===== src/rtl/ext_bus_ctrl.sv =====
// Bridges a 32-bit load/store request port to a 16-bit external pad bus
// as one or two half-word beats with wait states and a release cycle.
module ext_bus_ctrl #(
    parameter int unsigned WAIT_CYCLES = 2,
    parameter int unsigned ADDR_W      = 23
) (
    input  logic              clk,
    input  logic              rst_n,
    input  logic              req_valid,
    output logic              req_ready,
    input  logic              req_we,
    input  logic [31:0]       req_addr,
    input  logic [31:0]       req_wdata,
    input  logic [3:0]        req_be,
    output logic              rsp_valid,
    output logic [31:0]       rsp_rdata,
    output logic [ADDR_W-1:0] bus_addr,
    output logic              bus_cs_n,
    output logic              bus_we_n,
    output logic [1:0]        bus_be_n,
    output logic [15:0]       bus_data_drv_b,
    output logic              dbus_o_en_b,
    output logic              dbus_i_en_b,
    input  logic [15:0]       bus_data_recv_b
);

    typedef enum logic [2:0] {ST_IDLE, ST_SETUP, ST_WAIT, ST_HOLD, ST_REL} state_t;

    localparam logic [3:0] WAIT_LAST = 4'((WAIT_CYCLES > 0) ? WAIT_CYCLES - 1 : 0);

    state_t      state, next_state;
    logic        we_q;
    logic [3:0]  be_q;
    logic [31:0] wdata_q;
    logic        beat;
    logic [3:0]  cnt;
    logic [15:0] rdata_lo;
    logic        accept;
    logic        more;
    logic        first_beat;
    logic        active;

    logic unused_addr_bits;
    assign unused_addr_bits = ^{req_addr[31:ADDR_W+1], req_addr[1:0]};

    // A write skips the low half when none of its low byte lanes are enabled.
    assign first_beat = req_we && (req_be[1:0] == 2'b00);

    always_ff @(posedge clk or negedge rst_n) begin
        if (!rst_n) state <= ST_IDLE;
        else        state <= next_state;
    end

    always_comb begin
        next_state = state;
        accept     = 1'b0;
        more       = (beat == 1'b0) && (!we_q || (be_q[3:2] != 2'b00));
        case (state)
            ST_IDLE: begin
                if (req_valid) begin
                    accept     = 1'b1;
                    next_state = (req_we && (req_be == 4'b0000)) ? ST_REL : ST_SETUP;
                end
            end
            ST_SETUP: next_state = (WAIT_CYCLES == 0) ? ST_HOLD : ST_WAIT;
            ST_WAIT:  if (cnt == WAIT_LAST) next_state = ST_HOLD;
            ST_HOLD:  next_state = more ? ST_SETUP : ST_REL;
            ST_REL:   next_state = ST_IDLE;
            default:  next_state = ST_IDLE;
        endcase
    end

    always_comb begin
        active      = (state == ST_SETUP) || (state == ST_WAIT) || (state == ST_HOLD);
        req_ready   = (state == ST_IDLE);
        rsp_valid   = (state == ST_REL);
        bus_cs_n    = 1'b1;
        bus_we_n    = 1'b1;
        bus_be_n    = 2'b11;
        dbus_o_en_b = 1'b0;
        dbus_i_en_b = 1'b0;
        if (active) begin
            bus_cs_n    = 1'b0;
            bus_we_n    = !we_q;
            bus_be_n    = we_q ? ~(beat ? be_q[3:2] : be_q[1:0]) : 2'b00;
            dbus_o_en_b = we_q;
            dbus_i_en_b = !we_q;
        end
    end

    always_ff @(posedge clk or negedge rst_n) begin
        if (!rst_n) begin
            we_q           <= 1'b0;
            be_q           <= '0;
            wdata_q        <= '0;
            beat           <= 1'b0;
            cnt            <= '0;
            rdata_lo       <= '0;
            rsp_rdata      <= '0;
            bus_addr       <= '0;
            bus_data_drv_b <= '0;
        end else begin
            if (accept) begin
                we_q     <= req_we;
                be_q     <= req_be;
                wdata_q  <= req_wdata;
                beat     <= first_beat;
                bus_addr <= {req_addr[ADDR_W:2], first_beat};
                if (req_we)
                    bus_data_drv_b <= first_beat ? req_wdata[31:16] : req_wdata[15:0];
            end
            if (state == ST_SETUP)     cnt <= '0;
            else if (state == ST_WAIT) cnt <= cnt + 4'd1;
            // Reads always finish on the high beat, so the response word is
            // assembled on the edge that leaves the last HOLD.
            if (state == ST_HOLD) begin
                if (!we_q && !beat) rdata_lo  <= bus_data_recv_b;
                if (!we_q && beat)  rsp_rdata <= {bus_data_recv_b, rdata_lo};
                if (more) begin
                    beat        <= 1'b1;
                    bus_addr[0] <= 1'b1;
                    if (we_q) bus_data_drv_b <= wdata_q[31:16];
                end
            end
        end
    end

endmodule


===== config.mk =====
export PLATFORM = asap7
export DESIGN_NAME = ext_bus_ctrl
export DESIGN_NICKNAME = d
export VERILOG_FILES = /design/src/rtl/ext_bus_ctrl.sv
export SDC_FILE = /design/constraint.sdc
export NUM_CORES = 1
export LEC_CHECK = 0
export ABC_AREA = 0
export BUFFER_PORTS_ARGS = -buffer_cell BUFx2_ASAP7_75t_R
export CAP_MARGIN = 20
export CORE_UTILIZATION = 48
export CORNER = TC
export DETAILED_ROUTE_END_ITERATION = 8
export PLACE_DENSITY = 0.78
export SLEW_MARGIN = 20
export SYNTH_ARGS = -nofsm -noshare
export SYNTH_HDL_FRONTEND = slang
export SYNTH_SLANG_ARGS = --single-unit
export TNS_END_PERCENT = 100

===== constraint.sdc =====
# times in ps, capacitances in fF
create_clock -name clk -period 250 [get_ports clk]
set_clock_uncertainty 20 [all_clocks]
set_input_delay 50 -clock clk [delete_from_list [all_inputs] [get_ports clk]]
set_output_delay 50 -clock clk [all_outputs]
set_load 1 [all_outputs]

==> results of run 1 <==
==> layout make-up <==
class,instances,share of cell area (%)
tie cells,116,3.96
clock buffers,26,3.89
flip-flops and latches,116,34.3
inverters,97,3.40
clock inverters,5,0.307
well taps,92,2.09
multi-input cells,269,23.1
repair buffers,417,28.9
==> critical path, delay by kind of cell (launching register included) <==
kind	cells	cell delay, ps
and+or+nand+nor	1	19
AOI/OAI and AO/OA	1	36
DFF	1	65
buffers and inverters	3	60
==> stage by stage <==
step	total power [mW]	setup slack, ps	util, %
after CTS	3.09	-77.4	74.5
final	3.46	-84.0	81.6
after detailed placement	2.23	-32.0	61.9
after floorplan	1.87	-11.5	-
after global routing	3.55	-92.3	81.6
after global placement	2.21	-28.4	61.9
==> routing by layer <==
metal	track usage, %	vias to the layer above	part of all wire (%)
M1	-	2579	-
M2	24.6	3842	29
M4	4.65	133	13
M7	0	-	0.25
M5	3.98	4	4.9
M3	24.5	702	53
M6	0	4	0.042
==> registers in the layout, indices dropped and copies added (netlist names) <==
register	flops
be_q	4
beat	1
bus_addr	23
bus_data_drv_b	16
cnt	4
rdata_lo	16
rsp_rdata	32
state	3
wdata_q	16
we_q	1
==> cells in the final DEF, fill, tap and decap left out, types with 4 or more instances in the layout <==
cell	n
BUFx2	227
BUFx3	150
DFFASRHQNx1	116
TIEHIx1	116
INVx1	91
AO21x1	63
OA21x2	39
AND2x2	37
BUFx6f	31
BUFx10	21
AND2x4	20
NAND2x2	19
NAND2x1	18
AO22x1	14
AO221x1	10
AO221x2	8
BUFx12f	8
NOR2x1	7
INVx2	5
AND3x4	4
INVx3	4
==> path summary, 6_finish.rpt <==
kind | from | slack [ps] | cells past startpoint | end
setup reg to reg | state[2] | -65 | 7 | rdata_lo[2]
setup / recovery | state[0] | -84 | 5 | bus_we_n
min in group asynchronous | rst_n | 12 | 5 | rsp_rdata[2]
hold reg to reg | rdata_lo[15] | 48 | 2 | rsp_rdata[15]
max in group asynchronous | rst_n | 130 | 6 | rsp_rdata[4]
hold / removal | bus_data_recv_b[4] | 4 | 4 | rsp_rdata[20]
==> report_power, final <==
group	internal, mW	total (mW)	leakage [nW]	switching, mW
clock network	0.414	0.647	7.78	0.233
logic	1.03	1.76	82.0	0.727
registers	0.918	1.06	20.0	0.140
==> kinds of logic after synthesis <==
kind of cell / count (synthesis)
AOI/OAI and AO/OA: 143
buffers and inverters: 125
and+or+nand+nor: 122
DFF: 116
xor gates and xnor gates: 1
other: 1
==> repair_timing <==
item                                   4_1_cts  5_1_grt
endpoints found under the hold margin      207       41
setup endpoints to repair                  114      191
cloned                                      12        5
hold buffers                               109       39
resized for setup                           80      109
pin swaps                                   53       26
setup buffers                               18       55
==> impl_metrics.env, run 1 <==
export IMPL_setup_viol=123
export IMPL_drcViolationCount=0
export IMPL_end_kind="output pin"
export IMPL_yosys_area_top_type="DFFASRHQNx1"
export IMPL_numPortBuffers=156
export IMPL_routed_via_density=6.38
export IMPL_hpwl_mm=1.21
export IMPL_syn_avg_cell_area_um2=0.152
export IMPL_stdcell_count=1138
export IMPL_ys_top_cells_by_count="DFFASRHQNx1 (116), INVx1 (96), AO21x1 (64)"
export IMPL_syn_cell_area_um2=77.1
export IMPL_seqCellArea_um2=44.0
export IMPL_critPathLaunchType="flop"
export IMPL_cp_cell_sequence="BUFx3 -> AO21x2 -> NOR2x1 -> INVx1 -> BUFx3"
export IMPL_period_needed_ps=334
export IMPL_dr_pass1_iters=4
export IMPL_tightest_slew_ps=161
export IMPL_synthSimpleGateAreaFrac_pct=14.4
export IMPL_ys_ff_latch=116
export IMPL_synth_adder_area_share_pct=0
export IMPL_ys_types=31
export IMPL_synth_warnings=1
export IMPL_timing_critical_path_mode_cell="BUFx3"
export IMPL_first_iter_violations=201
export IMPL_grt_max_degree=61
export IMPL_clock_path_buffers=2
export IMPL_violations="negative setup slack"
export IMPL_drive_gt1_share_pct=56.9
export IMPL_arrival_ps=264
export IMPL_grt_use_total_pct=11.8
export IMPL_core_area_um2=157
export IMPL_diodes=0
export IMPL_slew_headroom_pct=49.7
export IMPL_slowest_delay_ps=65
export IMPL_ir_drop_mv=9.10
export IMPL_area_delta_synth_final_pct=66.1
export IMPL_critPathMaxFanout=5
export IMPL_die_area_um2=215
export IMPL_dr_wl_m3_mm=1.27
export IMPL_fp_dieH_um=14.7
export IMPL_cts_tree="done"
export IMPL_yosys_most_used_dff="DFFASRHQNx1"
export IMPL_design_area_um2=128
export IMPL_dr_wl_m4_um=311
export IMPL_p_per_area_nw_per_um2=27000
export IMPL_fmax_mhz=2990
export IMPL_cts_reportedPaths_clkPinSlew_ps=14
export IMPL_clock_sinks=116
export IMPL_min_path_type="input port to flop"
export IMPL_die_w_um=14.7
export IMPL_finalHoldViolCount=0
export IMPL_synth_most_common_cell="DFFASRHQNx1"
export IMPL_ios=167
export IMPL_synthCells=508
export IMPL_synth_top_cell_area_share_pct=57.0
export IMPL_cp_slowest_cell="DFFASRHQNx1"
export IMPL_grt_pass1_vias=6409
export IMPL_seq_area_frac_synth_pct=57.0
export IMPL_grt_ovfl_total=0
export IMPL_outcome="finished with violations"
export IMPL_rsz0062_at_grt="true"
export IMPL_cts_buffers=17
export IMPL_wl_per_cell_um=2.10
export IMPL_grt_pass1_wl_mm=3.19
export IMPL_cts_root_buf="BUFx4"
export IMPL_critPathRequiredTime_ps=180
export IMPL_dpl_cell_area_um2=97.2
export IMPL_wirelength_mm=2.40
export IMPL_dp_cells=871
export IMPL_place_gp_congestion=0.564
export IMPL_h_tree_depth=4
export IMPL_initial_utilization_pct=49.1
export IMPL_finalCritPeriodShare_pct=134
export IMPL_holdWs_ps=3.90
export IMPL_synthArstFlopShare_pct=100
export IMPL_ant_nets=0
export IMPL_synth_compound_area_share_pct=19.7
export IMPL_multi_input_area_um2=29.6
export IMPL_nNetsFinal=1122
export IMPL_setup_ws_ps=-84.0
export IMPL_tns_ps=-4894
export IMPL_crit_type="flop to output pin"
export IMPL_synthTopCellsByArea="DFFASRHQNx1 (57%), AO21x1 (7.3%), AND2x2 (6.5%), INVx1 (5.4%), OA21x2 (5.0%)"
export IMPL_clk_latency_ps=82
export IMPL_synthXorXnorAreaFrac_pct=0.208
export IMPL_num_vias=7264
export IMPL_rows=46
export IMPL_nFillCells=538
export IMPL_p_leak_nw=110
export IMPL_slew_violations=0
export IMPL_maxCapViolCount=0
export IMPL_synth_comb_area_leader="compound AO/OA/AOI/OAI gates"
export IMPL_wl_m2_um=684
(Power assumes the default switching activity.)
==> run 2: changes to the inputs <==
- CORE_MARGIN: not set -> 1
- PLACE_DENSITY: 0.78 -> 0.83
==> run 2 against run 1 <==
  * Total power decreased by 2.3%
  * Critical path type unchanged
  * Non-clock buffer count down 17
  * Setup slack better by 2.2 ps
  * The run still ends with negative setup slack unresolved
  * Largest power group unchanged
  * Highest routed layer unchanged
==> impl_metrics.env, run 2 (synthesis gave the netlist of run 1 again) <==
export IMPL_outcome="finished with violations"
export IMPL_violations="negative setup slack"
export IMPL_critPathLaunchType="flop"
export IMPL_wl_per_cell_um=2.12
export IMPL_routed_via_density=6.48
export IMPL_die_w_um=14.7
export IMPL_rows=46
export IMPL_area_delta_synth_final_pct=63.0
export IMPL_numPortBuffers=156
export IMPL_dr_wl_m4_um=321
export IMPL_reg2reg_depth=7
export IMPL_r2r_slack_ps=-43
export IMPL_finalCritPeriodShare_pct=133
export IMPL_reg_top3="rsp_rdata: 32 flops, bus_addr: 23 flops"
export IMPL_h_tree_depth=4
export IMPL_finalPower_mw=3.38
export IMPL_grt_max_degree=32
export IMPL_dr_wl_m3_mm=1.28
export IMPL_rsz0062_at_grt="true"
export IMPL_wirelength_mm=2.37
export IMPL_diodes=0
export IMPL_hold_start="req_addr[2]"
export IMPL_num_vias=7271
export IMPL_worst_r2r_endpoint="rdata_lo[8]"
export IMPL_end_kind="output pin"
export IMPL_cts_root_buf="BUFx4"
export IMPL_grt_pass1_wl_mm=3.26
export IMPL_maxCapViolCount=0
export IMPL_slew_violations=0
export IMPL_ios=167
export IMPL_fp_dieH_um=14.7
export IMPL_nNetsFinal=1106
export IMPL_worstReg2RegStart="beat"
export IMPL_final_cell_mix="BUFx2 (223), BUFx3 (135), DFFASRHQNx1 (116), TIEHIx1 (116), INVx1 (87)"
export IMPL_wl_m2_um=656
export IMPL_largest_reg_flops=32
export IMPL_critPathMaxFanout=3
export IMPL_grt_use_total_pct=12.0
export IMPL_first_iter_violations=196
export IMPL_clock_sinks=116
export IMPL_holdWs_ps=3.85
export IMPL_hold_depth=4
export IMPL_grt_ovfl_total=0
export IMPL_critPathRequiredTime_ps=180
export IMPL_slew_headroom_pct=57.2
export IMPL_p_leak_nw=105
export IMPL_dr_pass1_iters=5
export IMPL_hold_end="bus_addr[1]"
export IMPL_stdcell_count=1122
export IMPL_min_path_type="input port to flop"
export IMPL_die_area_um2=215
export IMPL_clock_path_buffers=2
export IMPL_place_gp_congestion=0.560
export IMPL_ir_drop_mv=7.04
export IMPL_tns_ps=-3451
export IMPL_grt_pass1_vias=6514
export IMPL_fmax_mhz=3010
export IMPL_setup_viol=117
export IMPL_cts_buffers=17
export IMPL_cts_reportedPaths_clkPinSlew_ps=13
export IMPL_cts_tree="done"
export IMPL_period_needed_ps=332
export IMPL_finalHoldViolCount=0
export IMPL_drive_gt1_share_pct=56.5
export IMPL_ant_nets=0
export IMPL_clk_latency_ps=82
export IMPL_hpwl_mm=1.25
export IMPL_drcViolationCount=0
export IMPL_layout_commonest_cell="BUFx2"
export IMPL_tightest_slew_ps=137
export IMPL_p_per_area_nw_per_um2=26900
export IMPL_pre_cts_slack_ps=-22.5
export IMPL_arrival_ps=262
export IMPL_crit_type="flop to output pin"
export IMPL_initial_utilization_pct=49.1
export IMPL_setup_ws_ps=-81.9
export IMPL_largest_register="rsp_rdata"
export IMPL_core_area_um2=157
export IMPL_dp_cells=880
## run 2: cell types whose count changed in the layout (fill, tap and decap cells not counted), moves of 4 or more
cell and change:
BUFx12f -4, BUFx3 -15, INVx1 -4, BUFx6f +4
BUFx2 -4
## run 2: worst max-delay path by stage
stage | from | to | slack (ps) | depth (start not counted)
4_1_cts | state[1] | bus_we_n | -74 | 5
6_report | beat | bus_be_n[0] | -82 | 5
3_3_place_gp | state[1] | rsp_rdata[20] | -16 | 5
2_1_floorplan | we_q | rdata_lo[10] | -12 | 6
5_1_grt | beat | bus_be_n[0] | -89 | 5
3_5_place_dp | state[2] | bus_data_drv_b[1] | -23 | 4
## run 2: what timing repair did
item                       in CTS  in global routing
gates resized for setup        63                125
setup buffers                  11                 50
hold buffers                  103                 35
cloned                         13                  5
pin swaps                      26                 60
hold endpoints to repair      123                 35
setup endpoints to repair     112                184
## run 2: through the flow
stage / util [%] / instance area [um2]
final: 80.1 / 126
after global routing: 80.1 / 126
after CTS: 73.6 / 116
after detailed placement: 62.3 / 97.8
after global placement: 62.3 / 97.8
after floorplan: - / 82.6
## run 2: area by class of cell
type,instances,area [um2]
Clock buffer,25,4.86
Clock inverter,6,0.452
Fill cell,547,31.2
Inverter,97,4.42
Multi-Input combinational cell,270,29.6
Sequential cell,116,44.0
Tap cell,92,2.68
Tie cell,116,5.07
Timing Repair Buffer,400,34.7
## run 2: worst max-delay path: stages, from the launching register on
cell and delay [ps]:
DFFASRHQNx1 64, BUFx3 29, AND2x4 20, AO21x1 24, AO21x1 22, BUFx3 19
## run 2: report_power, final
part,internal [mW],switching [mW]
clock,0.404,0.231
sequential,0.918,0.145
combinational,0.978,0.707
## run 2: routing by layer
metal  track usage (%)  vias to the layer above  part of all wire (%)
M1                   -                     2550                     -
M2                24.3                     3847                    28
M3                25.7                      723                    54
M4                4.45                      147                    14
M5                4.19                        2                   4.8
M6                   0                        2                 0.042
M7                   0                        -                 0.084
==> run 3: changes to the inputs <==
- PLACE_DENSITY: 0.83 -> 0.76
==> run 3 against run 2 <==
  * The run still ends with negative setup slack unresolved
  * Clock power increased by 3.3%
  * Global-route usage decreased by 0.75 points
  * Clock-buffer cell count increased by 3
  * Flip-flop and latch count unchanged
  * Critical path type unchanged
  * Largest cell class unchanged
==> impl_metrics.env, run 3 (synthesis gave the netlist of run 1 again) <==
export IMPL_outcome="finished with violations"
export IMPL_violations="negative setup slack"
export IMPL_dr_wl_m4_um=272
export IMPL_p_per_area_nw_per_um2=27300
export IMPL_routed_via_density=6.38
export IMPL_p_seq_share_pct=30.9
export IMPL_hold_start="req_addr[19]"
export IMPL_grt_max_degree=67
export IMPL_arrival_ps=259
export IMPL_diodes=0
export IMPL_min_path_type="input port to flop"
export IMPL_core_area_um2=157
export IMPL_area_delta_synth_final_pct=61.6
export IMPL_nFillCells=603
export IMPL_cts_tree="done"
export IMPL_worst_r2r_endpoint="rdata_lo[7]"
export IMPL_reg_top3="rsp_rdata: 32 flops, bus_addr: 23 flops"
export IMPL_crit_type="flop to output pin"
export IMPL_finalHoldViolCount=0
export IMPL_grt_use_total_pct=11.3
export IMPL_hold_depth=4
export IMPL_ant_nets=0
export IMPL_tightest_slew_ps=143
export IMPL_multi_input_area_um2=29.4
export IMPL_cp_cell_sequence="BUFx3 -> INVx3 -> AO21x2 -> AO21x1 -> BUFx3"
export IMPL_dr_wl_m3_mm=1.18
export IMPL_cts_reportedPaths_clkPinSlew_ps=14
export IMPL_slew_headroom_pct=55.2
export IMPL_place_gp_congestion=0.559
export IMPL_design_area_um2=125
export IMPL_nNetsFinal=1086
export IMPL_rows=46
export IMPL_wl_m2_um=640
export IMPL_p_leak_nw=105
export IMPL_h_tree_depth=4
export IMPL_grt_ovfl_total=0
export IMPL_initial_utilization_pct=49.1
export IMPL_largest_reg_flops=32
export IMPL_period_needed_ps=329
export IMPL_slew_violations=0
export IMPL_end_kind="output pin"
export IMPL_timing_critical_path_mode_cell="BUFx3"
export IMPL_p_int_mw=2.34
export IMPL_power_share_clock_pct=19.3
export IMPL_finalPower_mw=3.40
export IMPL_finalCritPeriodShare_pct=132
export IMPL_grt_pass1_vias=6339
export IMPL_switchingPower_mw=1.07
export IMPL_seqCellArea_um2=44.0
export IMPL_hold_end="bus_addr[18]"
export IMPL_dr_pass1_iters=4
export IMPL_ir_drop_mv=7.42
export IMPL_ios=167
export IMPL_worstReg2RegStart="state[2]"
export IMPL_r2r_slack_ps=-50
export IMPL_numPortBuffers=156
export IMPL_reg2reg_depth=7
export IMPL_pwr_share_comb_pct=49.8
export IMPL_cts_buffers=17
export IMPL_drive_gt1_share_pct=55.1
export IMPL_clk_latency_ps=82
export IMPL_first_iter_violations=162
export IMPL_swShare_pct=31.3
export IMPL_maxCapViolCount=0
export IMPL_critPathMaxFanout=5
export IMPL_largest_register="rsp_rdata"
export IMPL_cts_root_buf="BUFx4"
export IMPL_cp_slowest_cell="DFFASRHQNx1"
export IMPL_die_w_um=14.7
export IMPL_critPathLaunchType="flop"
export IMPL_layout_commonest_cell="BUFx2"
export IMPL_num_vias=7035
export IMPL_clock_sinks=116
export IMPL_final_cell_mix="BUFx2 (215), BUFx3 (121), DFFASRHQNx1 (116), TIEHIx1 (116), INVx1 (92)"
export IMPL_drcViolationCount=0
export IMPL_dpl_cell_area_um2=97.3
export IMPL_clock_path_buffers=2
export IMPL_setup_ws_ps=-79.3
export IMPL_die_area_um2=215
export IMPL_grt_pass1_wl_mm=3.08
export IMPL_rsz0062_at_grt="true"
export IMPL_worstSetupStartpoint="state[2]"
export IMPL_setup_viol=120
export IMPL_wirelength_mm=2.21
export IMPL_hpwl_mm=1.19
export IMPL_wl_per_cell_um=2.00
export IMPL_slowest_delay_ps=61
export IMPL_fp_dieH_um=14.7
export IMPL_critPathRequiredTime_ps=180
export IMPL_fmax_mhz=3040
[run 3: layer usage]
layer | global-route usage (%) | part of all wire (%) | up-vias
M1 | - | - | 2510
M2 | 22.4 | 29 | 3787
M3 | 24.4 | 53 | 614
M4 | 3.69 | 12 | 124
M5 | 4.48 | 5.3 | 0
M6 | 0 | 0 | 0
M7 | 0 | 0 | -
[run 3: worst max-delay path: cells and delay by family, from the launching register on]
| kind | cells | cell delay, ps |
|---|---|---|
| AOI/OAI and AO/OA | 2 | 60 |
| buffers and inverters | 3 | 55 |
| DFF | 1 | 61 |
[run 3: layout make-up]
class	count	area share [%]
Sequential cell	116	35.3
Tie cell	116	4.07
Inverter	97	3.52
Clock inverter	4	0.269
Clock buffer	28	4.20
Multi-Input combinational cell	270	23.6
Timing Repair Buffer	380	26.9
Tap cell	92	2.15
[run 3: timing repair]
| item | CTS | global route |
|---|---|---|
| pin swaps | 21 | 69 |
| gates cloned | 12 | 5 |
| resized for setup | 68 | 114 |
| setup buffers | 15 | 50 |
| endpoints found under the setup margin | 110 | 181 |
| hold endpoints to repair | 208 | 20 |
| hold buffers | 102 | 16 |
[run 3: worst max-delay path by stage]
stage | cells after the start | endpoint
detailed placement | 6 | rsp_rdata[23]
global route | 5 | bus_be_n[1]
global placement | 5 | bus_addr[22]
CTS | 6 | bus_we_n
floorplan | 6 | rdata_lo[10]
finish | 5 | bus_be_n[0]
[run 3: power groups by stage]
stage	Sequential (mW)	Clock, mW	Combinational [mW]
detailed placement	1.05	0	1.19
CTS	1.04	0.658	1.37
floorplan	1.04	0	0.830
global placement	1.04	0	1.17
global route	1.06	0.680	1.76
finish	1.05	0.656	1.70
[run 3: per-stage QoR]
stage	cells	TNS (ps)	worst slack (ps)	utilization [%]	hold slack, ps
2_1_floorplan	623	-295	-11.5	-	8.84
3_3_place_gp	875	-1130	-17.7	62.0	47.2
3_5_place_dp	875	-1289	-21.3	62.0	49.2
4_1_cts	1036	-2796	-77.1	73.6	0.197
5_1_grt	1103	-4503	-88.6	79.4	-1.65
6_report	1103	-3821	-79.3	79.4	3.03
